The PDK used here is ASAP7 with modified .lib files: the timing, capacitance and power values were changed, while the .lef, .gds and wire RC files are unchanged. All results below are for the modified .lib, and differ from what the original PDK gives.

### config.mk
export PLATFORM = asap7
export DESIGN_NAME = key_conditioner4_flat
export DESIGN_NICKNAME = d
export VERILOG_FILES = /design/src/rtl/key_cond_pkg.sv /design/src/rtl/key_conditioner4_if.sv /design/src/rtl/key_debounce1.sv /design/src/rtl/key_conditioner4.sv /design/src/flat_wrapper.sv
export SDC_FILE = /design/constraint.sdc
export NUM_CORES = 1
export LEC_CHECK = 0
export BUFFER_PORTS_ARGS = -buffer_cell BUFx2_ASAP7_75t_R
export CAP_MARGIN = 0
export CORE_AREA = 1 1 11.7 11.9
export CORNER = TC
export CTS_BUF_LIST = BUFx4_ASAP7_75t_R
export DETAILED_ROUTE_END_ITERATION = 8
export DIE_AREA = 0 0 12.7 12.9
export PLACE_DENSITY = 0.77
export SKIP_LAST_GASP = 1
export SLEW_MARGIN = 20
export SYNTH_ARGS = -nofsm -noshare
export SYNTH_HDL_FRONTEND = slang
export SYNTH_SLANG_ARGS = --single-unit
export TC_NLDM_LIB_FILES = /design/modified/asap7sc7p5t_AO_RVT_TT_nldm_211120.lib /design/modified/asap7sc7p5t_INVBUF_RVT_TT_nldm_220122.lib /design/modified/asap7sc7p5t_OA_RVT_TT_nldm_211120.lib /design/modified/asap7sc7p5t_SIMPLE_RVT_TT_nldm_211120.lib /design/modified/asap7sc7p5t_SEQ_RVT_TT_nldm_220123.lib
export TNS_END_PERCENT = 30
### constraint.sdc
# times in ps, capacitances in fF
create_clock -name clock -period 340 [get_ports clock]
set_clock_uncertainty 20 [all_clocks]
set_input_delay 17 -clock clock [delete_from_list [all_inputs] [get_ports clock]]
set_output_delay 17 -clock clock [all_outputs]
set_load 1 [all_outputs]
### src/rtl/key_cond_pkg.sv
// Shared constants, types and sizing helper for the key conditioner.
// KEY_COUNT_DEFAULT and DEBOUNCE_CYCLES_DEFAULT are the defaults the parameterised modules start from.
package key_cond_pkg;

  localparam int KEY_COUNT_DEFAULT       = 4;
  localparam int DEBOUNCE_CYCLES_DEFAULT = 50000;

  // The keys are active-low, so the accepted level is encoded the same way.
  typedef enum logic {
    KEY_DOWN = 1'b0,
    KEY_UP   = 1'b1
  } key_level_e;

  function automatic int cnt_width(input int cycles);
    return (cycles < 2) ? 1 : $clog2(cycles);
  endfunction

endpackage

### src/rtl/key_conditioner4_if.sv
// Key bundle between the board keys and the consumer of the conditioned keys.
// The strobes are single-cycle and cannot be stalled: there is no valid/ready backpressure on this interface.
interface key_conditioner4_if import key_cond_pkg::*; #(
  parameter int KEY_COUNT = KEY_COUNT_DEFAULT
);
  logic [KEY_COUNT-1:0] key_raw;
  logic [KEY_COUNT-1:0] pressed;
  logic [KEY_COUNT-1:0] press_pulse;
  logic [KEY_COUNT-1:0] release_pulse;

  modport master (output key_raw, input pressed, press_pulse, release_pulse);
  modport slave  (input key_raw, output pressed, press_pulse, release_pulse);
endinterface

### src/rtl/key_debounce1.sv
// One key: two-flop synchronizer, stability counter, accepted level and edge strobes.
// The counter never wraps; a single agreeing sample restarts the count.
module key_debounce1 import key_cond_pkg::*; #(
  parameter int DEBOUNCE_CYCLES = DEBOUNCE_CYCLES_DEFAULT
) (
  input  logic clock,
  input  logic resetn,
  input  logic resetn_sync,
  input  logic key_raw,
  output logic pressed,
  output logic press_pulse,
  output logic release_pulse
);

  localparam int CNT_W = cnt_width(DEBOUNCE_CYCLES);
  localparam logic [CNT_W-1:0] CNT_MAX = CNT_W'(DEBOUNCE_CYCLES - 1);

  logic [1:0]       sync_q;
  logic             synced;
  key_level_e       stable;
  logic [CNT_W-1:0] cnt;

  // Synchronizer flops release on the raw reset so the key is already sampled
  // while the shared reset synchronizer is still holding the counter logic.
  always_ff @(posedge clock or negedge resetn) begin
    if (!resetn) sync_q <= 2'b11;
    else         sync_q <= {sync_q[0], key_raw};
  end

  assign synced = sync_q[1];

  always_ff @(posedge clock or negedge resetn_sync) begin
    if (!resetn_sync) begin
      stable        <= KEY_UP;
      cnt           <= '0;
      press_pulse   <= 1'b0;
      release_pulse <= 1'b0;
    end else begin
      press_pulse   <= 1'b0;
      release_pulse <= 1'b0;
      if (synced == stable) begin
        cnt <= '0;
      end else if (cnt == CNT_MAX) begin
        stable        <= key_level_e'(synced);
        cnt           <= '0;
        press_pulse   <= ~synced;
        release_pulse <= synced;
      end else begin
        cnt <= cnt + CNT_W'(1);
      end
    end
  end

  assign pressed = (stable == KEY_DOWN);

endmodule

### src/rtl/key_conditioner4.sv
// Debounces KEY_COUNT active-low board keys into levels plus press/release strobes.
// Reset assertion is immediate; deassertion is synchronized once and shared by all keys.
module key_conditioner4 import key_cond_pkg::*; #(
  parameter int DEBOUNCE_CYCLES = DEBOUNCE_CYCLES_DEFAULT,
  parameter int KEY_COUNT       = KEY_COUNT_DEFAULT
) (
  input logic              clock,
  input logic              resetn,
  key_conditioner4_if.slave kif
);

  logic [1:0]           rst_pipe;
  logic                 resetn_sync;
  logic [KEY_COUNT-1:0] pressed_w;
  logic [KEY_COUNT-1:0] press_w;
  logic [KEY_COUNT-1:0] release_w;

  always_ff @(posedge clock or negedge resetn) begin
    if (!resetn) rst_pipe <= 2'b00;
    else         rst_pipe <= {rst_pipe[0], 1'b1};
  end

  assign resetn_sync = rst_pipe[1];

  for (genvar i = 0; i < KEY_COUNT; i++) begin : g_key
    key_debounce1 #(
      .DEBOUNCE_CYCLES(DEBOUNCE_CYCLES)
    ) u_key (
      .clock        (clock),
      .resetn       (resetn),
      .resetn_sync  (resetn_sync),
      .key_raw      (kif.key_raw[i]),
      .pressed      (pressed_w[i]),
      .press_pulse  (press_w[i]),
      .release_pulse(release_w[i])
    );
  end

  assign kif.pressed       = pressed_w;
  assign kif.press_pulse   = press_w;
  assign kif.release_pulse = release_w;

endmodule

### src/flat_wrapper.sv
// flat-port wrapper written by rule: the top's interface ports become plain ports
module key_conditioner4_flat import key_cond_pkg::*;
#(
  parameter int DEBOUNCE_CYCLES = DEBOUNCE_CYCLES_DEFAULT,
  parameter int KEY_COUNT       = KEY_COUNT_DEFAULT
)
  (clock, resetn, kif_key_raw, kif_pressed, kif_press_pulse, kif_release_pulse);
  key_conditioner4_if #(.KEY_COUNT(KEY_COUNT)) kif_i ();
  input logic clock;
  input logic resetn;
  input wire logic [$bits(kif_i.key_raw)-1:0] kif_key_raw;
  output wire logic [$bits(kif_i.pressed)-1:0] kif_pressed;
  output wire logic [$bits(kif_i.press_pulse)-1:0] kif_press_pulse;
  output wire logic [$bits(kif_i.release_pulse)-1:0] kif_release_pulse;
  assign kif_i.key_raw = kif_key_raw;
  assign kif_pressed = kif_i.pressed;
  assign kif_press_pulse = kif_i.press_pulse;
  assign kif_release_pulse = kif_i.release_pulse;
  key_conditioner4 #(.DEBOUNCE_CYCLES(DEBOUNCE_CYCLES), .KEY_COUNT(KEY_COUNT)) u_core (.clock(clock), .resetn(resetn), .kif(kif_i));
endmodule
### asap7_excerpts/config.mk
# Some lines of asap7/config.mk
# A value set with ?= is a default, which the design's own settings replace.
export DONT_USE_CELLS          = *x1p*_ASAP7* *xp*_ASAP7*
export DONT_USE_CELLS          += SDF* ICG*
export IO_PLACER_H             ?= M4
export IO_PLACER_V             ?= M5
export PLACE_DENSITY ?= 0.60
export MIN_ROUTING_LAYER       ?= M2
export MIN_CLK_ROUTING_LAYER   ?= M4
export MAX_ROUTING_LAYER       ?= M7
### asap7_excerpts/tech.lef
# Some lines of asap7/lef/asap7_tech_1x_201209.lef
LAYER M1
  TYPE ROUTING ;
  DIRECTION VERTICAL ;
  PITCH 0.036 ;
  WIDTH 0.018 ;
END M1
LAYER M2
  TYPE ROUTING ;
  DIRECTION HORIZONTAL ;
  WIDTH 0.018 ;
  PITCH 0.045 0.036 ;
END M2
LAYER M3
  TYPE ROUTING ;
  DIRECTION VERTICAL ;
  PITCH 0.036 ;
  WIDTH 0.018 ;
END M3
LAYER M4
  TYPE ROUTING ;
  DIRECTION HORIZONTAL ;
  PITCH 0.048 ;
  WIDTH 0.024 ;
END M4
LAYER M5
  TYPE ROUTING ;
  DIRECTION VERTICAL ;
  PITCH 0.048 ;
  WIDTH 0.024 ;
END M5
LAYER M6
  TYPE ROUTING ;
  DIRECTION HORIZONTAL ;
  PITCH 0.064 ;
  WIDTH 0.032 ;
END M6
LAYER M7
  TYPE ROUTING ;
  DIRECTION VERTICAL ;
  PITCH 0.064 ;
  WIDTH 0.032 ;
  TYPE ROUTING ;
  DIRECTION VERTICAL ;
END M7
# Some lines of asap7/lef/asap7sc7p5t_28_R_1x_220121a.lef
SITE asap7sc7p5t
  CLASS CORE ;
  SIZE 0.054 BY 0.270 ;
END asap7sc7p5t
### asap7_excerpts/setRC.tcl
# Some lines of asap7/setRC.tcl
# kohm/um and fF/um, for estimates until the routed wires are extracted.
set_layer_rc -layer M2 -resistance 4.62311E-02 -capacitance 1.84542E-01
set_layer_rc -layer M3 -resistance 3.63251E-02 -capacitance 1.53955E-01
set_layer_rc -layer M4 -resistance 2.03083E-02 -capacitance 1.89434E-01
set_layer_rc -layer M5 -resistance 1.93005E-02 -capacitance 1.71593E-01
set_layer_rc -layer M6 -resistance 1.18619E-02 -capacitance 1.76146E-01
set_layer_rc -layer M7 -resistance 1.25311E-02 -capacitance 1.47030E-01
set_wire_rc -signal -resistance 3.23151E-02 -capacitance 1.73323E-01
set_wire_rc -clock -resistance 5.13971E-02 -capacitance 1.44549E-01
### asap7_excerpts/modified/cells.lib
/* modified .lib (not the original values) */
/* Excerpt of the modified library that the flow read. Cells: for some kinds of gate, the type with
   the most total area after synthesis of the first run. Some cells of the worst setup path after
   synthesis of the first run are included. Some of that path's arcs have their delay table, with
   only the index points near the path's slews and loads. Where several tables fit an arc's edges,
   the slowest sets its delay; tables that set no delay on this path are left out. The other tables
   are samples, cut to their first index points. All files have the units and conditions of the
   first. Other cells, attributes and tables are omitted. */
/* /design/modified/asap7sc7p5t_AO_RVT_TT_nldm_211120.lib (modified) */
library (asap7sc7p5t_AO_RVT_TT_nldm_211120) {
  delay_model : table_lookup;
  capacitive_load_unit (1,ff);
  leakage_power_unit : "1pW";
  time_unit : "1ps";
  voltage_unit : "1V";
  input_threshold_pct_fall : 50;
  input_threshold_pct_rise : 50;
  nom_voltage : 0.7;
  output_threshold_pct_fall : 50;
  output_threshold_pct_rise : 50;
  slew_lower_threshold_pct_fall : 10;
  slew_lower_threshold_pct_rise : 10;
  slew_upper_threshold_pct_fall : 90;
  slew_upper_threshold_pct_rise : 90;
  lu_table_template (delay_template_7x7_x1) {
    variable_1 : input_net_transition;
    variable_2 : total_output_net_capacitance;
  }
  cell (AOI21x1_ASAP7_75t_R) {
    area : 0.11664;
    leakage_power () {
      value : 143.464;
    }
    pin (Y) {
      direction : output;
      function : "(!A1 * !B) + (!A2 * !B)";
      timing () {
        related_pin : "A1";
        timing_sense : negative_unate;
        timing_type : combinational;
        cell_rise (delay_template_7x7_x1) {
          index_1 ("5, 10");
          index_2 ("0.36, 0.72, 1.44");
          values ( \
            "9.37535, 11.1287, 14.4976", \
            "10.8064, 12.5431, 15.9322" \
          );
        }
      }
    }
    pin (A1) {
      direction : input;
      capacitance : 1.2349;
    }
    pin (A2) {
      direction : input;
      capacitance : 1.06925;
    }
    pin (B) {
      direction : input;
      capacitance : 1.25915;
    }
  }
}
/* /design/modified/asap7sc7p5t_INVBUF_RVT_TT_nldm_220122.lib (modified) */
library (asap7sc7p5t_INVBUF_RVT_TT_nldm_211120) {
  lu_table_template (delay_template_7x7_x1) {
    variable_1 : input_net_transition;
    variable_2 : total_output_net_capacitance;
  }
  cell (BUFx2_ASAP7_75t_R) {
    area : 0.0729;
    leakage_power () {
      value : 115.962;
    }
    pin (Y) {
      direction : output;
      function : "A";
    }
    pin (A) {
      direction : input;
      capacitance : 0.480851;
    }
  }
  cell (BUFx6f_ASAP7_75t_R) {
    area : 0.1458;
    pin (Y) {
      direction : output;
      function : "A";
      timing () {
        related_pin : "A";
        timing_sense : positive_unate;
        timing_type : combinational;
        cell_fall (delay_template_7x7_x1) {
          index_1 ("20, 40, 80");
          index_2 ("2.88, 5.76, 11.52");
          values ( \
            "18.0713, 19.9571, 23.1597", \
            "23.1826, 25.162, 28.4758", \
            "30.2417, 32.3963, 35.8485" \
          );
        }
      }
    }
    pin (A) {
      direction : input;
      capacitance : 1.08258;
    }
  }
  cell (INVx1_ASAP7_75t_R) {
    area : 0.04374;
    leakage_power () {
      value : 46.0429;
    }
    pin (Y) {
      direction : output;
      function : "!A";
      timing () {
        related_pin : "A";
        timing_sense : negative_unate;
        timing_type : combinational;
        cell_rise (delay_template_7x7_x1) {
          index_1 ("5, 10");
          index_2 ("0.72, 1.44, 2.88");
          values ( \
            "6.14736, 8.75871, 13.8622", \
            "7.74243, 10.3382, 15.4085" \
          );
        }
      }
    }
    pin (A) {
      direction : input;
      capacitance : 0.557935;
    }
  }
}
/* /design/modified/asap7sc7p5t_OA_RVT_TT_nldm_211120.lib (modified) */
library (asap7sc7p5t_OA_RVT_TT_nldm_211120) {
  lu_table_template (delay_template_7x7_x1) {
    variable_1 : input_net_transition;
    variable_2 : total_output_net_capacitance;
  }
  cell (OA211x2_ASAP7_75t_R) {
    area : 0.11664;
    pin (Y) {
      direction : output;
      function : "(A1 * B * C) + (A2 * B * C)";
      timing () {
        related_pin : "C";
        timing_sense : positive_unate;
        timing_type : combinational;
        when : "(A1 * A2 * B)";
        cell_fall (delay_template_7x7_x1) {
          index_1 ("10, 20, 40");
          index_2 ("1.44, 2.88");
          values ( \
            "57.9719, 64.0896", \
            "63.156, 69.2672", \
            "74.661, 80.7631" \
          );
        }
      }
    }
    pin (A1) {
      direction : input;
      capacitance : 0.400235;
    }
    pin (A2) {
      direction : input;
      capacitance : 0.423865;
    }
    pin (B) {
      direction : input;
      capacitance : 0.322926;
    }
    pin (C) {
      direction : input;
      capacitance : 0.331652;
    }
  }
  cell (OA21x2_ASAP7_75t_R) {
    area : 0.10206;
    pin (Y) {
      direction : output;
      function : "(A1 * B) + (A2 * B)";
      timing () {
        related_pin : "A1";
        timing_sense : positive_unate;
        timing_type : combinational;
        cell_fall (delay_template_7x7_x1) {
          index_1 ("10, 20, 40");
          index_2 ("1.44, 2.88, 5.76, 11.52");
          values ( \
            "37.6752, 42.8904, 51.5071, 66.6151", \
            "41.4606, 46.6696, 55.2917, 70.4064", \
            "48.3582, 53.6034, 62.2869, 77.3826" \
          );
        }
      }
    }
    pin (A1) {
      direction : input;
      capacitance : 0.454841;
    }
    pin (A2) {
      direction : input;
      capacitance : 0.479611;
    }
    pin (B) {
      direction : input;
      capacitance : 0.469576;
    }
  }
  cell (OAI21x1_ASAP7_75t_R) {
    area : 0.11664;
    leakage_power () {
      value : 179.309;
    }
    pin (Y) {
      direction : output;
      function : "(!A1 * !A2) + (!B)";
    }
    pin (A1) {
      direction : input;
      capacitance : 0.912168;
    }
    pin (A2) {
      direction : input;
      capacitance : 0.781048;
    }
    pin (B) {
      direction : input;
      capacitance : 1.02557;
    }
  }
}
/* /design/modified/asap7sc7p5t_SIMPLE_RVT_TT_nldm_211120.lib (modified) */
library (asap7sc7p5t_SIMPLE_RVT_TT_nldm_211120) {
  lu_table_template (delay_template_7x7_x1) {
    variable_1 : input_net_transition;
    variable_2 : total_output_net_capacitance;
  }
  power_lut_template (power_template_7x7_x1) {
    variable_1 : input_transition_time;
    variable_2 : total_output_net_capacitance;
  }
  cell (AND3x1_ASAP7_75t_R) {
    area : 0.08748;
    leakage_power () {
      value : 120.912;
    }
    pin (Y) {
      direction : output;
      function : "(A * B * C)";
      timing () {
        related_pin : "A";
        timing_sense : positive_unate;
        timing_type : combinational;
        cell_rise (delay_template_7x7_x1) {
          index_1 ("5, 10");
          index_2 ("0.72, 1.44, 2.88");
          values ( \
            "21.6842, 25.4287, 31.8327", \
            "22.967, 26.7584, 33.0888" \
          );
        }
      }
      internal_power () {
        related_pin : "C";
        rise_power (power_template_7x7_x1) {
          index_1 ("5, 10");
          index_2 ("0.72, 1.44, 2.88");
          values ( \
            "0.174993, 0.182626, 0.190831", \
            "0.169238, 0.176522, 0.184776" \
          );
        }
      }
    }
    pin (A) {
      direction : input;
      capacitance : 0.518984;
    }
    pin (B) {
      direction : input;
      capacitance : 0.486653;
    }
    pin (C) {
      direction : input;
      capacitance : 0.486015;
    }
  }
  cell (NAND2x1_ASAP7_75t_R) {
    area : 0.08748;
    leakage_power () {
      value : 66.6019;
    }
    pin (Y) {
      direction : output;
      function : "(!A) + (!B)";
      timing () {
        related_pin : "A";
        timing_sense : negative_unate;
        timing_type : combinational;
        cell_rise (delay_template_7x7_x1) {
          index_1 ("5, 10");
          index_2 ("0.72, 1.44");
          values ( \
            "12.7638, 16.4098", \
            "14.8738, 18.6394" \
          );
        }
      }
    }
    pin (A) {
      direction : input;
      capacitance : 0.772343;
    }
    pin (B) {
      direction : input;
      capacitance : 0.772458;
    }
  }
  cell (NOR3x1_ASAP7_75t_R) {
    area : 0.16038;
    leakage_power () {
      value : 71.2014;
    }
    pin (Y) {
      direction : output;
      function : "(!A * !B * !C)";
      timing () {
        related_pin : "A";
        timing_sense : negative_unate;
        timing_type : combinational;
        cell_rise (delay_template_7x7_x1) {
          index_1 ("5, 10");
          index_2 ("0.72, 1.44");
          values ( \
            "8.79682, 11.6651", \
            "10.0897, 13.0375" \
          );
        }
      }
    }
    pin (A) {
      direction : input;
      capacitance : 1.329;
    }
    pin (B) {
      direction : input;
      capacitance : 1.29099;
    }
    pin (C) {
      direction : input;
      capacitance : 1.24755;
    }
  }
  cell (OR4x1_ASAP7_75t_R) {
    area : 0.10206;
    leakage_power () {
      value : 65.7319;
    }
    pin (Y) {
      direction : output;
      function : "(A) + (B) + (C) + (D)";
      internal_power () {
        related_pin : "D";
        rise_power (power_template_7x7_x1) {
          index_1 ("5, 10");
          index_2 ("0.72, 1.44, 2.88");
          values ( \
            "0.151026, 0.15724, 0.162652", \
            "0.146199, 0.152116, 0.157796" \
          );
        }
      }
    }
    pin (A) {
      direction : input;
      capacitance : 0.673678;
    }
    pin (B) {
      direction : input;
      capacitance : 0.623596;
    }
    pin (C) {
      direction : input;
      capacitance : 0.618988;
    }
    pin (D) {
      direction : input;
      capacitance : 0.640972;
    }
  }
  cell (OR5x1_ASAP7_75t_R) {
    area : 0.11664;
    pin (Y) {
      direction : output;
      function : "(A) + (B) + (C) + (D) + (E)";
      timing () {
        related_pin : "E";
        timing_sense : positive_unate;
        timing_type : combinational;
        cell_fall (delay_template_7x7_x1) {
          index_1 ("20, 40");
          index_2 ("0.72, 1.44, 2.88");
          values ( \
            "72.1381, 78.8819, 89.729", \
            "76.9516, 83.7159, 94.5477" \
          );
        }
      }
    }
    pin (A) {
      direction : input;
      capacitance : 0.583827;
    }
    pin (B) {
      direction : input;
      capacitance : 0.530724;
    }
    pin (C) {
      direction : input;
      capacitance : 0.528847;
    }
    pin (D) {
      direction : input;
      capacitance : 0.529559;
    }
    pin (E) {
      direction : input;
      capacitance : 0.571717;
    }
  }
  cell (TIEHIx1_ASAP7_75t_R) {
    area : 0.04374;
    leakage_power () {
      value : 0.754076;
    }
    pin (H) {
      direction : output;
      function : "1";
    }
  }
  cell (XOR2x2_ASAP7_75t_R) {
    area : 0.16038;
    leakage_power () {
      value : 260.832;
    }
    pin (Y) {
      direction : output;
      function : "(A * !B) + (!A * B)";
      timing () {
        related_pin : "A";
        timing_sense : positive_unate;
        timing_type : combinational;
        when : "!B";
        cell_rise (delay_template_7x7_x1) {
          index_1 ("5, 10");
          index_2 ("1.44, 2.88");
          values ( \
            "19.0378, 22.2665", \
            "20.0348, 23.2613" \
          );
        }
      }
    }
    pin (A) {
      direction : input;
      capacitance : 1.0958;
    }
    pin (B) {
      direction : input;
      capacitance : 1.15672;
    }
  }
}
/* /design/modified/asap7sc7p5t_SEQ_RVT_TT_nldm_220123.lib (modified) */
library (asap7sc7p5t_SEQ_RVT_TT_nldm_220123) {
  lu_table_template (delay_template_7x7) {
    variable_1 : input_net_transition;
    variable_2 : total_output_net_capacitance;
  }
  power_lut_template (passive_power_template_7x1) {
    variable_1 : input_transition_time;
  }
  cell (DFFASRHQNx1_ASAP7_75t_R) {
    area : 0.37908;
    leakage_power () {
      value : 236.615;
    }
    pin (QN) {
      direction : output;
      function : "IQN";
      timing () {
        related_pin : "CLK";
        timing_sense : non_unate;
        timing_type : rising_edge;
        cell_fall (delay_template_7x7) {
          index_1 ("5, 10, 20");
          index_2 ("2.88, 5.76");
          values ( \
            "59.8223, 71.7743", \
            "61.3614, 73.3133", \
            "64.3525, 76.3066" \
          );
        }
      }
    }
    pin (CLK) {
      direction : input;
      capacitance : 0.361061;
      internal_power () {
        when : "(!D * !RESETN * !SETN * !QN)";
        rise_power (passive_power_template_7x1) {
          index_1 ("5, 10");
          values ( \
            "0.440573, 0.435778" \
          );
        }
      }
    }
    pin (D) {
      direction : input;
      capacitance : 0.43811;
    }
    pin (RESETN) {
      direction : input;
      capacitance : 0.577036;
    }
    pin (SETN) {
      direction : input;
      capacitance : 0.841971;
    }
    ff (IQN,IQNN) {
      clear : "!SETN";
      clocked_on : "CLK";
      next_state : "!D";
      preset : "!RESETN";
    }
  }
}
Results with the modified .lib:
Word-level counts from Yosys, hierarchy flattened

Cells that the tools add are included.

Bits in latches: 0
Memory bits (writable): 0
Flip-flop bits (word level): 86
Word-level logic and storage cells: 73
Memory bits (read-only): 0
Memories kept: 0
Output and inout port bits: 12
Bits of input ports: 6

Mux-type cells: 24
Divide/modulo/power cells: 0
$add $sub $neg: 4
Equality and inequality tests: 8
Reduce and logical (&&, ||, !) cells: 4
Shift-type cells: 0
Magnitude comparators: 0
Bitwise logic cells: 12
Multiply operators: 0

Operators with widths:

| cell                                                             | number |
|---|---|
| 16-bit two-way mux                                               | 8 |
| 16-bit by 1-bit adder with 16-bit output (second input constant) | 4 |
| 16-bit == test (second input constant)                           | 4 |
| 1-bit two-way mux                                                | 16 |
| 1-bit inverter                                                   | 12 |
| 2-bit AND reduction                                              | 4 |
| 1-bit == test                                                    | 4 |

Depth between registers and ports, before layout

Gate-level depths: netlist of the first run.

Depth in word-level cells: 3
Mapped depth: 6
Gate-level depth less buffers: 4

Modules after synthesis

From an unflattened synthesis of the first run, not the netlist that was laid out.

Cells, all modules: 357
Area total of the unflattened synthesis: 58.626 µm²

By module, submodules not included:

| module           | cells each | area an instance (µm²) | times used | sequential area each (µm²) |
|---|---|---|---|---|
| key_debounce1    | 88         | 14.420                 | 4          | 7.961 |
| key_conditioner4 | 5          | 0.948                  | 1          | 0.758 |

Worst setup path before layout of the first run

Ideal clock, no wire load.

Path kind: reg-to-reg
Start: register u_core.g_key[2].u_key.cnt[0]
End: register u_core.g_key[2].u_key.cnt[14]
Slack: -43.7 ps
Setup time: 6.4 ps
Clock period less this slack: 383.7 ps
Arrival time: 357.3 ps
Stages on the path, launching flop included: 6
Path buffers: 1
Data required time: 313.6 ps
Cell sequence: DFFASRHQNx1 OR4x2 OR5x1 OA21x2 OA211x2 BUFx6f

Cells in the longest elaborated chain, start to end: 3
Elaborated cells between the ends (all ways): 4
Those cells by class: 1 x add/sub; 1 x eq/ne; 2 x mux

RTL lines:

| item                                                                       | line                                     | RTL |
|---|---|---|
| start, declared                                                            | key_debounce1.sv:21                      | `logic [CNT_W-1:0] cnt;` |
| start signal, assigned                                                     | key_debounce1.sv:49                      | `cnt <= cnt + CNT_W'(1);` |
| 16-bit by 1-bit adder with 16-bit output or 16-bit == test (tied branches) | key_debounce1.sv:49, key_debounce1.sv:43 |  |
| 16-bit two-way mux (*)                                                     | key_debounce1.sv:43                      | `end else if (cnt == CNT_MAX) begin` |
| 16-bit two-way mux (*)                                                     | key_debounce1.sv:41                      | `if (synced == stable) begin` |

Mark *: on every way between the ends. The rest lies on a longest branch, timed or not.
A chain may end at the register's enable or synchronous reset.

Worst setup path after layout of the first run

Start: register u_core.g_key[2].u_key.cnt[3]
End: register u_core.g_key[2].u_key.cnt[14]

The elaborated chain is that of the path after synthesis.

Cells and area after synthesis of the first run, for the excerpt's cell types

Instances and area:

| cell             | number | total area (µm²) |
|---|---|---|
| DFFASRHQNx1      | 86     | 32.601 |
| AND3x1           | 47     | 4.112 |
| OR4x1            | 25     | 2.552 |
| OAI21x1          | 21     | 2.449 |
| XOR2x2           | 15     | 2.406 |
| NAND2x1          | 27     | 2.362 |
| INVx1            | 41     | 1.793 |
| BUFx2            | 22     | 1.604 |
| NOR3x1           | 6      | 0.962 |
| OR5x1            | 8      | 0.933 |
| OA21x2           | 9      | 0.919 |
| AOI21x1          | 4      | 0.467 |
| OA211x2          | 4      | 0.467 |
| BUFx6f           | 1      | 0.146 |
| TIEHIx1          | 1      | 0.044 |
| other types (12) | 73     | 6.998 |
| all cells        | 390    | 60.813 |

Cell delays on the worst setup path before layout of the first run

Ideal clock, no wire load.

Path kind: reg-to-reg
Launch clock arrival: 0.0 ps

Arc by arc:

| cell        | timing arc | transitions  | input transition (ps) | fanout | output load (fF) | cell delay (ps) |
|---|---|---|---|---|---|---|
| DFFASRHQNx1 | CLK -> QN  | rise -> fall | 0.0                   | 6      | 4.18             | 63.7 |
| OR4x2       | D -> Y     | fall -> fall | 41.3                  | 4      | 2.38             | 81.9 |
| OR5x1       | E -> Y     | fall -> fall | 30.9                  | 2      | 1.08             | 78.1 |
| OA21x2      | A1 -> Y    | fall -> fall | 28.2                  | 7      | 3.38             | 51.0 |
| OA211x2     | C -> Y     | fall -> fall | 27.0                  | 1      | 1.08             | 65.7 |
| BUFx6f      | A -> Y     | fall -> fall | 21.6                  | 1      | 0.44             | 16.9 |

Arrival time: 357.3 ps
Data required time: 313.6 ps
Slack: -43.7 ps

Results with the modified .lib:
==> metrics.md, run 1 <==
| Metric | Value |
|---|---|
| Grt total ovfl | `0` |
| Row cnt | `40` |
| Dpl hpwl | `723 um` |
| M4 Usage GRT | `0.0149` |
| Status | `finished clean` |
| CP bufs+invs | `0` |
| Die Height | `12.9 um` |
| LEAKAGE | `49.1 nW` |
| Resize count post-CTS | `0` |
| Crit path max-delay cell type | `OR5x1` |
| Clock Root Buffer | `BUFx4` |
| DR pass1 iterations | `4` |
| Final worst slack | `0.890 ps` |
| Gate Count Post-Synth | `390` |
| Routing usage on M3 | `0.171` |
| ANT nets after route | `0` |
| Final Slew Violations | `0` |
| I/O pin total | `18` |
| Post-synth cell types | `27` |
| Largest net degree at the start of global routing | `42` |
| Die area | `164 um^2` |
| Share of layout cells above drive strength 1 | `0.300` |
| Relative slew slack | `0.579` |
| M2 Use GR | `0.177` |
| Worst-margin pin slew | `135 ps` |
| Syn Area/Cell | `0.156 um^2` |
| Die Width | `12.7 um` |
| Kind of start point of the critical path | `flip-flop` |
| # fillers | `602` |
| Clock power frac | `0.341` |
| Drt drc | `0` |
| Yosys warnings | `1` |
| Final Setup Violations | `0` |
| N_diodes | `0` |
| Critical path endpoint category | `flip-flop` |
| Sequential-to-total area share from yosys stat | `0.536` |
| Top delay family on crit path | `simple AND/OR/NAND/NOR gates` |
| Worst EP arrival | `365 ps` |
| Clock buffer depth | `2` |
| Htree depth | `3` |
| Total Neg Setup Slack | `0 ps` |
| Synthesized area | `60.8 um^2` |
| Initial Utilization | `0.529` |
| Port buffer count | `17` |
| Tmin final | `339 ps` |
| Sequential share of power | `0.572` |
| CP max FO | `3` |
| Switch share | `0.232` |
| Core area | `115 um^2` |
| Worst hold path type | `input port to asynchronous set/reset pin` |
| Pre-CTS setup slack | `1.47 ps` |
| Combinational share of power | `0.086` |
| Tcrit/Tclk final | `0.997` |
| Final net count | `558` |
| Num CTS Buffers | `9` |
| Pint | `404 uW` |
| DRT Wirelength | `1.00 mm` |
| Req. time, crit path | `366 ps` |
| Max Cap Viol | `0` |
| Gr busiest metal | `M2` |
| Vias | `4,044` |
| Crit path cell chain | `OR4x2 -> OR5x1 -> OA21x2 -> OA211x2` |
| First-pass GRT wire length | `1.75 mm` |
| Pwr dens | `7120 mW/mm^2` |
| Critical path class | `flip-flop to flip-flop` |
| Total global-route track usage | `0.0797` |
| RSZ-0062 raised after global routing | `yes` |
| P&R area growth vs syn | `21.5%` |
| Final Hold Viols | `0` |
| CTS tree | `built` |
| Number of synthesized register bits | `86` |
| Wire length per cell | `1.57 um` |
| NetSw | `122 uW` |
| Routability Congestion | `0.533` |
| DRT iter0 DRCs | `77` |
| Vias per Instance | `6.35` |
| Clk sinks | `86` |
| Max Freq | `2.95 GHz` |
| Worst vdd ir | `2910 uV` |
| CP peak stage delay | `77 ps` |
| Clock transition at the registers of the reported paths | `23 ps` |
| Worst skew pair latency | `53 ps` |
| Number of global-route vias before repair | `3,913` |
==> sequential cells by signal, summed over array words and instances (netlist names) <==
register	cells
u_core.g_key.u_key.cnt	64
u_core.g_key.u_key.press_pulse	4
u_core.g_key.u_key.release_pulse	4
u_core.g_key.u_key.stable	4
u_core.g_key.u_key.sync_q	8
u_core.rst_pipe	2
==> path summary, 6_finish.rpt <==
path                                                    from                              end  slack [ps]  cells past startpoint
worst max-delay path            u_core.g_key[2].u_key.cnt[3]    u_core.g_key[2].u_key.cnt[14]         0.9                      4
worst min-delay path                                  resetn               u_core.rst_pipe[0]           2                      6
worst max register to register  u_core.g_key[2].u_key.cnt[3]    u_core.g_key[2].u_key.cnt[14]         0.9                      4
worst min register to register            u_core.rst_pipe[0]               u_core.rst_pipe[1]          20                      1
max in group asynchronous                 u_core.rst_pipe[1]    u_core.g_key[1].u_key.cnt[10]         172                      2
min in group clock                            kif_key_raw[3]  u_core.g_key[3].u_key.sync_q[0]          11                      6
==> area by class of cell <==
class                   instances  area, um^2  area share
well taps                      80        2.33      0.0316
repair buffers                 88        7.14      0.0967
clock inverters                 7       0.642     0.00868
clock buffers                   9       0.919      0.0124
multi-input cells             239        24.6       0.333
inverters                      41        1.81      0.0245
flip-flops and latches         86        32.6       0.441
tie cells                      87        3.81      0.0515
==> power groups by stage <==
stage	clock network, mW	registers, mW	logic, mW
global placement	0	0.310	0.0377
detailed placement	0	0.310	0.0385
floorplan	0	0.312	0.0235
CTS	0.181	0.301	0.0448
global route	0.191	0.301	0.0480
finish	0.179	0.301	0.0454
==> worst min-delay path, delay by kind of cell <==
kind,cells,cell delay (ps)
buffers and inverters,6,88
==> per-stage QoR <==
step / cell area, um^2 / util / hold WS (ps) / instances / power (mW)
floorplan: 64.6 / - / -26.7 / 476 / 0.335
CTS: 73.8 / 0.642 / 1.22 / 636 / 0.527
global placement: 70.4 / 0.613 / -2.11 / 595 / 0.347
finish: 73.9 / 0.643 / 1.95 / 637 / 0.526
detailed placement: 70.4 / 0.613 / -1.53 / 595 / 0.348
global route: 73.9 / 0.643 / 1.01 / 637 / 0.540
==> synthesized netlist by cell type <==
cell          n  area share
XNOR2x2       3      0.0079
XOR2x2       15       0.040
OR2x2         8       0.012
OR4x2         1      0.0019
AND4x1        4      0.0067
AND3x1       47       0.068
OA31x2        1      0.0036
OA211x2       4      0.0077
OAI21x1      21       0.040
OR5x2         1      0.0022
NOR2x1        4      0.0058
OR4x1        25       0.042
AOI21x1       4      0.0077
OR5x1         8       0.015
BUFx6f        1      0.0024
NAND3x1       1      0.0026
NAND2x1      27       0.039
NOR3x1        6       0.016
OA21x2        9       0.015
INVx1        41       0.029
TIEHIx1       1     0.00072
AND5x1        2      0.0038
BUFx2        22       0.026
AND2x2       20       0.029
DFFASRHQNx1  86        0.54
OR3x1        27       0.039
AO21x1        1      0.0014
==> layer usage <==
layer	routed length, um	share of wire
M5	27	0.027
M2	368	0.37
M7	0	0
M6	0	0
M3	539	0.54
M4	66	0.066
==> layout by cell type (no fill, tap or decap), types with 9 or more instances in the layout <==
cell	instances
OA21x2	9
OR3x1	27
XOR2x2	15
INVx1	40
AND2x2	20
BUFx4	9
TIEHIx1	87
OR4x1	25
NAND2x1	27
BUFx3	45
BUFx2	42
DFFASRHQNx1	86
AND3x1	47
OAI21x1	21
==> logic make-up (layout without fill, tap and decap cells) <==
family,Yosys count,in the layout,synth area share
flops,86,86,0.536
other cells,1,87,0.000719
compound gates,40,40,0.0758
buf+inv,64,145,0.0583
simple gates,181,181,0.282
xor+xnor,18,18,0.0475
==> repair_timing <==
| item | 4_1_cts | 5_1_grt |
|---|---|---|
| hold endpoints to repair | 14 | 0 |
| setup buffers | 0 | 1 |
| pin swaps | 1 | 2 |
| hold buffers | 25 | 0 |
| endpoints found under the setup margin | 1 | 3 |
Power figures use the tool's default switching activity.
==> inputs of run 2 (changes only) <==
CTS_BUF_LIST = BUFx2_ASAP7_75t_R BUFx4_ASAP7_75t_R BUFx8_ASAP7_75t_R   (was BUFx4_ASAP7_75t_R)
SKIP_CTS_REPAIR_TIMING = 1   (was not set)
Results with the modified .lib:
==> metrics.md, run 2 (synthesized netlist as in run 1, its figures left out) <==
| Metric | Value |
|---|---|
| Final Setup Violations | `1 (was 0)` |
| Initial Utilization | `0.529 (unchanged)` |
| ANT nets after route | `0 (unchanged)` |
| Htree depth | `3 (unchanged)` |
| DRT iter0 DRCs | `72 (was 77)` |
| Commonest non-fill, non-tap cell in the layout | `TIEHIx1 (unchanged)` |
| Cells after DPL | `595 (unchanged)` |
| Core area | `115 um^2 (unchanged)` |
| Worst EP arrival | `366 ps (was 365 ps)` |
| Worst vdd ir | `2920 uV (was 2910 uV)` |
| Port buffer count | `17 (unchanged)` |
| M3 WL | `545 um (was 539 um)` |
| Status | `finished, violations left (was finished clean)` |
| Clock Root Buffer | `BUFx4 (unchanged)` |
| Clock buffer depth | `2 (unchanged)` |
| N_diodes | `0 (unchanged)` |
| Largest regs | `u_core.g_key.u_key.cnt (64), u_core.g_key.u_key.sync_q (8) (unchanged)` |
| CP max FO | `3 (unchanged)` |
| Post-route insts no fill | `636 (was 637)` |
| Clk sinks | `86 (unchanged)` |
| Dpl hpwl | `723 um (unchanged)` |
| Final Util | `0.642 (was 0.643)` |
| DRT M2 WL | `368 um (unchanged)` |
| Total Neg Setup Slack | `-0.315 ps (was 0 ps)` |
| Final worst slack | `-0.315 ps (was 0.890 ps)` |
| Row cnt | `40 (unchanged)` |
| Power, Total | `526 uW (about the same)` |
| P&R area growth vs syn | `21.3% (was 21.5%)` |
| Die Width | `12.7 um (unchanged)` |
| Die Height | `12.9 um (unchanged)` |
| Failing checks | `negative setup slack` |
| Tmin final | `340 ps (was 339 ps)` |
| DR pass1 iterations | `3 (was 4)` |
| Top reg by flops | `u_core.g_key.u_key.cnt (unchanged)` |
| RSZ-0062 raised after global routing | `yes (unchanged)` |
| Vias | `4,066 (was 4,044)` |
| Worst-margin pin slew | `133 ps (was 135 ps)` |
| Post-DP Area | `70.4 um^2 (unchanged)` |
| Grt total ovfl | `0 (unchanged)` |
| Wire length per cell | `1.58 um (was 1.57 um)` |
| Largest net degree at the start of global routing | `42 (unchanged)` |
| Tcrit/Tclk final | `1.00 (was 0.997)` |
| Final net count | `557 (was 558)` |
| I/O pin total | `18 (unchanged)` |
| Critical path endpoint category | `flip-flop (unchanged)` |
| Num CTS Buffers | `9 (unchanged)` |
| Die area | `164 um^2 (unchanged)` |
| Clock transition at the registers of the reported paths | `23 ps (about the same)` |
| Routability Congestion | `0.533 (unchanged)` |
| Pre-CTS setup slack | `1.47 ps (unchanged)` |
| Relative slew slack | `0.586 (was 0.579)` |
| Largest register FFs | `64 (unchanged)` |
| Total global-route track usage | `0.0781 (was 0.0797)` |
| Final Hold Viols | `0 (unchanged)` |
| Share of layout cells above drive strength 1 | `0.299 (was 0.300)` |
| Final Cell Area | `73.8 um^2 (was 73.9 um^2)` |
| Pwr dens | `7120 mW/mm^2 (about the same)` |
| Max Freq | `2.94 GHz (was 2.95 GHz)` |
| Most frequent cells in the layout | `87 x TIEHIx1, 86 x DFFASRHQNx1, 47 x AND3x1 (unchanged)` |
| Number of global-route vias before repair | `3,776 (was 3,913)` |
| Worst skew pair latency | `53 ps (about the same)` |
| Hold Slack | `2.50 ps (was 1.95 ps)` |
| Vias per Instance | `6.39 (was 6.35)` |
| Critical path class | `flip-flop to flip-flop (unchanged)` |
| Req. time, crit path | `366 ps (about the same)` |
| Final Slew Violations | `0 (unchanged)` |
| LEAKAGE | `49.0 nW (was 49.1 nW)` |
| DRT Wirelength | `1.00 mm (about the same)` |
| CTS tree | `built (unchanged)` |
| Worst hold path type | `input port to asynchronous set/reset pin (unchanged)` |
| Routed wl M4 | `65 um (was 66 um)` |
| Kind of start point of the critical path | `flip-flop (unchanged)` |
| First-pass GRT wire length | `1.71 mm (was 1.75 mm)` |
| Drt drc | `0 (unchanged)` |
| Max Cap Viol | `0 (unchanged)` |
## run 2: cell types whose count changed in the layout (fill, tap and decap cells not counted)
cell,delta
BUFx3,-1
## run 2: layout make-up
type	count	area [um^2]
clock buffer	9	0.919
clock inverter	7	0.642
fill	602	41.1
inverter	41	1.81
multi-input combinational	239	24.6
sequential	86	32.6
tap	80	2.33
tie	87	3.81
timing repair buffer	87	7.06
## run 2: worst paths after layout
path                                              start                         endpoint  slack [ps]  cells after the start
setup reg to reg           u_core.g_key[2].u_key.cnt[3]    u_core.g_key[2].u_key.cnt[14]        -0.3                      4
setup / recovery           u_core.g_key[2].u_key.cnt[3]    u_core.g_key[2].u_key.cnt[14]        -0.3                      4
hold / removal                                   resetn               u_core.rst_pipe[0]           2                      6
hold reg to reg                      u_core.rst_pipe[0]               u_core.rst_pipe[1]          20                      1
max in group asynchronous            u_core.rst_pipe[1]    u_core.g_key[1].u_key.cnt[10]         173                      2
min in group clock                       kif_key_raw[3]  u_core.g_key[3].u_key.sync_q[0]          12                      6
## run 2: routing by layer
layer	GRT usage	up-vias	share of wire
M3	0.164	199	0.54
M6	0	0	0
M5	0.0260	0	0.025
M4	0.0159	26	0.065
M2	0.177	2279	0.37
M7	0	-	0
M1	-	1562	-
## run 2: where the power goes
group | total, mW | internal, mW | switching, mW
Combinational | 0.0454 | 0.0237 | 0.0217
Clock | 0.179 | 0.0828 | 0.0965
Sequential | 0.301 | 0.297 | 0.00357
Total | 0.526 | 0.404 | 0.122
## run 2: worst max-delay path, stage by stage (launching register included)
cell and delay [ps]:
DFFASRHQNx1 61, OR4x2 74, OR5x1 77, OA21x2 47, OA211x2 54
==> inputs of run 3 (changes only) <==
PLACE_DENSITY = 0.74   (was 0.77)
clock period = 420 ps   (was 340 ps; I/O delays follow)
Results with the modified .lib:
==> metrics.md, run 3 (synthesized netlist as in run 1, its figures left out) <==
| Metric | Value |
|---|---|
| LEAKAGE | `42.3 nW (was 49.0 nW)` |
| Pint | `321 uW (was 404 uW)` |
| Crit path cell chain | `OR4x2 -> OR5x1 -> OA21x2 -> OA211x2 (unchanged)` |
| Clock power frac | `0.331 (was 0.341)` |
| # fillers | `587 (was 602)` |
| Initial Utilization | `0.529 (unchanged)` |
| Post-DP Area | `66.9 um^2 (was 70.4 um^2)` |
| Final Hold Viols | `0 (unchanged)` |
| Combinational share of power | `0.069 (was 0.086)` |
| I/O pin total | `18 (unchanged)` |
| Crit path max-delay cell type | `OR4x2 (was OR5x1)` |
| Status | `finished clean (was finished, violations left)` |
| Worst vdd ir | `2310 uV (was 2920 uV)` |
| Worst hold path type | `input port to flip-flop (was input port to asynchronous set/reset pin)` |
| Kind of start point of the critical path | `flip-flop (unchanged)` |
| Htree depth | `3 (unchanged)` |
| Top sig layer | `M5 (unchanged)` |
| N_diodes | `0 (unchanged)` |
| DRT M2 WL | `345 um (was 368 um)` |
| Top delay family on crit path | `simple AND/OR/NAND/NOR gates (unchanged)` |
| Max Freq | `2.61 GHz (was 2.94 GHz)` |
| Total Neg Setup Slack | `0 ps (was -0.315 ps)` |
| Worst skew pair latency | `52 ps (was 53 ps)` |
| Vias | `3,852 (was 4,066)` |
| Largest register FFs | `64 (unchanged)` |
| Top reg by flops | `u_core.g_key.u_key.cnt (unchanged)` |
| Num CTS Buffers | `9 (unchanged)` |
| Core area | `115 um^2 (unchanged)` |
| CTS tree | `built (unchanged)` |
| Grt total ovfl | `0 (unchanged)` |
| Die area | `164 um^2 (unchanged)` |
| Worst EP arrival | `409 ps (was 366 ps)` |
| DRT Wirelength | `935 um (was 1.00 mm)` |
| Final Util | `0.609 (was 0.642)` |
| ANT nets after route | `0 (unchanged)` |
| Hold Slack | `3.09 ps (was 2.50 ps)` |
| Drt drc | `0 (unchanged)` |
| Final Setup Violations | `0 (was 1)` |
| Reg2reg setup slack | `37 ps (was -0.3 ps)` |
| Final Cell Area | `70.0 um^2 (was 73.8 um^2)` |
| Vias per Instance | `6.48 (was 6.39)` |
| Clock buffer depth | `2 (unchanged)` |
| P&R area growth vs syn | `15.0% (was 21.3%)` |
| Routed wl M4 | `47 um (was 65 um)` |
| DRT iter0 DRCs | `90 (was 72)` |
| Relative slew slack | `0.490 (was 0.586)` |
| Number of global-route vias before repair | `3,509 (was 3,776)` |
| M3 WL | `515 um (was 545 um)` |
| Largest regs | `u_core.g_key.u_key.cnt (64), u_core.g_key.u_key.sync_q (8) (unchanged)` |
| Clock Root Buffer | `BUFx4 (unchanged)` |
| Sequential share of power | `0.600 (was 0.573)` |
| CP max FO | `7 (was 3)` |
| Critical path class | `flip-flop to flip-flop (unchanged)` |
| NetSw | `89.7 uW (was 122 uW)` |
| RSZ-0062 raised after global routing | `no (was yes)` |
| Power, Total | `410 uW (was 526 uW)` |
| Clk sinks | `86 (unchanged)` |
| Most frequent cells in the layout | `87 x TIEHIx1, 86 x DFFASRHQNx1, 47 x AND3x1 (unchanged)` |
| Die Width | `12.7 um (unchanged)` |
| Row cnt | `40 (unchanged)` |
| Final Slew Violations | `0 (unchanged)` |
| Pre-CTS setup slack | `42.9 ps (was 1.47 ps)` |
| Die Height | `12.9 um (unchanged)` |
| Req. time, crit path | `446 ps (was 366 ps)` |
| Port buffer count | `17 (unchanged)` |
| Wire length per cell | `1.57 um (was 1.58 um)` |
| Clock transition at the registers of the reported paths | `20 ps (was 23 ps)` |
| CP bufs+invs | `0 (unchanged)` |
| Switch share | `0.219 (was 0.232)` |
| DR pass1 iterations | `3 (unchanged)` |
| Post-route insts no fill | `594 (was 636)` |
| Dpl hpwl | `655 um (was 723 um)` |
| Final net count | `515 (was 557)` |
| Share of layout cells above drive strength 1 | `0.241 (was 0.299)` |
| Worst-margin pin slew | `163 ps (was 133 ps)` |
| Pwr dens | `5870 mW/mm^2 (was 7120 mW/mm^2)` |
| Max Cap Viol | `0 (unchanged)` |
| Tmin final | `383 ps (was 340 ps)` |
| Critical path endpoint category | `flip-flop (unchanged)` |
| Routability Congestion | `0.502 (was 0.533)` |
| Cells after DPL | `556 (was 595)` |
| First-pass GRT wire length | `1.58 mm (was 1.71 mm)` |
| Final worst slack | `37.1 ps (was -0.315 ps)` |
| Total global-route track usage | `0.0723 (was 0.0781)` |
| Commonest non-fill, non-tap cell in the layout | `TIEHIx1 (unchanged)` |
| CP peak stage delay | `84 ps (was 77 ps)` |
| Tcrit/Tclk final | `0.912 (was 1.00)` |
| Largest net degree at the start of global routing | `52 (was 42)` |
==> run 3: worst register-to-register path, stage delays in order, from the launching register on <==
cell and delay [ps]:
DFFASRHQNx1 70, OR4x2 85, OR5x1 81, OA21x2 54, OA211x2 66
==> run 3: power by group through the flow <==
stage / registers, mW / clock network (mW) / logic (mW)
2_1_floorplan: 0.253 / 0 / 0.0190
3_5_place_dp: 0.253 / 0 / 0.0237
5_1_grt: 0.246 / 0.146 / 0.0303
3_3_place_gp: 0.253 / 0 / 0.0234
4_1_cts: 0.246 / 0.138 / 0.0237
6_report: 0.246 / 0.136 / 0.0283
==> run 3: worst paths after layout <==
path / startpoint / endpoint / cells after the start
setup / recovery: u_core.g_key[2].u_key.cnt[1] / u_core.g_key[2].u_key.cnt[14] / 4
hold / removal: kif_key_raw[3] / u_core.g_key[3].u_key.sync_q[0] / 5
min in group asynchronous: resetn / u_core.rst_pipe[1] / 6
setup reg to reg: u_core.g_key[2].u_key.cnt[1] / u_core.g_key[2].u_key.cnt[14] / 4
max in group asynchronous: u_core.rst_pipe[1] / u_core.g_key[2].u_key.cnt[12] / 2
hold reg to reg: u_core.g_key[1].u_key.sync_q[0] / u_core.g_key[1].u_key.sync_q[1] / 1
==> run 3: final cells by class <==
cell class	count	area, um^2	share of cell area
sequential	86	32.6	0.466
multi-input combinational	239	24.6	0.352
tie	87	3.81	0.0544
timing repair buffer	45	3.37	0.0481
tap	80	2.33	0.0333
inverter	41	1.81	0.0258
clock buffer	10	0.991	0.0142
clock inverter	6	0.423	0.00604
==> run 3: layer usage <==
layer / GRT usage / up-vias
M2: 0.160 / 2203
M7: 0 / -
M5: 0.0265 / 0
M6: 0 / 0
M4: 0.0139 / 22
M1: - / 1478
M3: 0.153 / 149
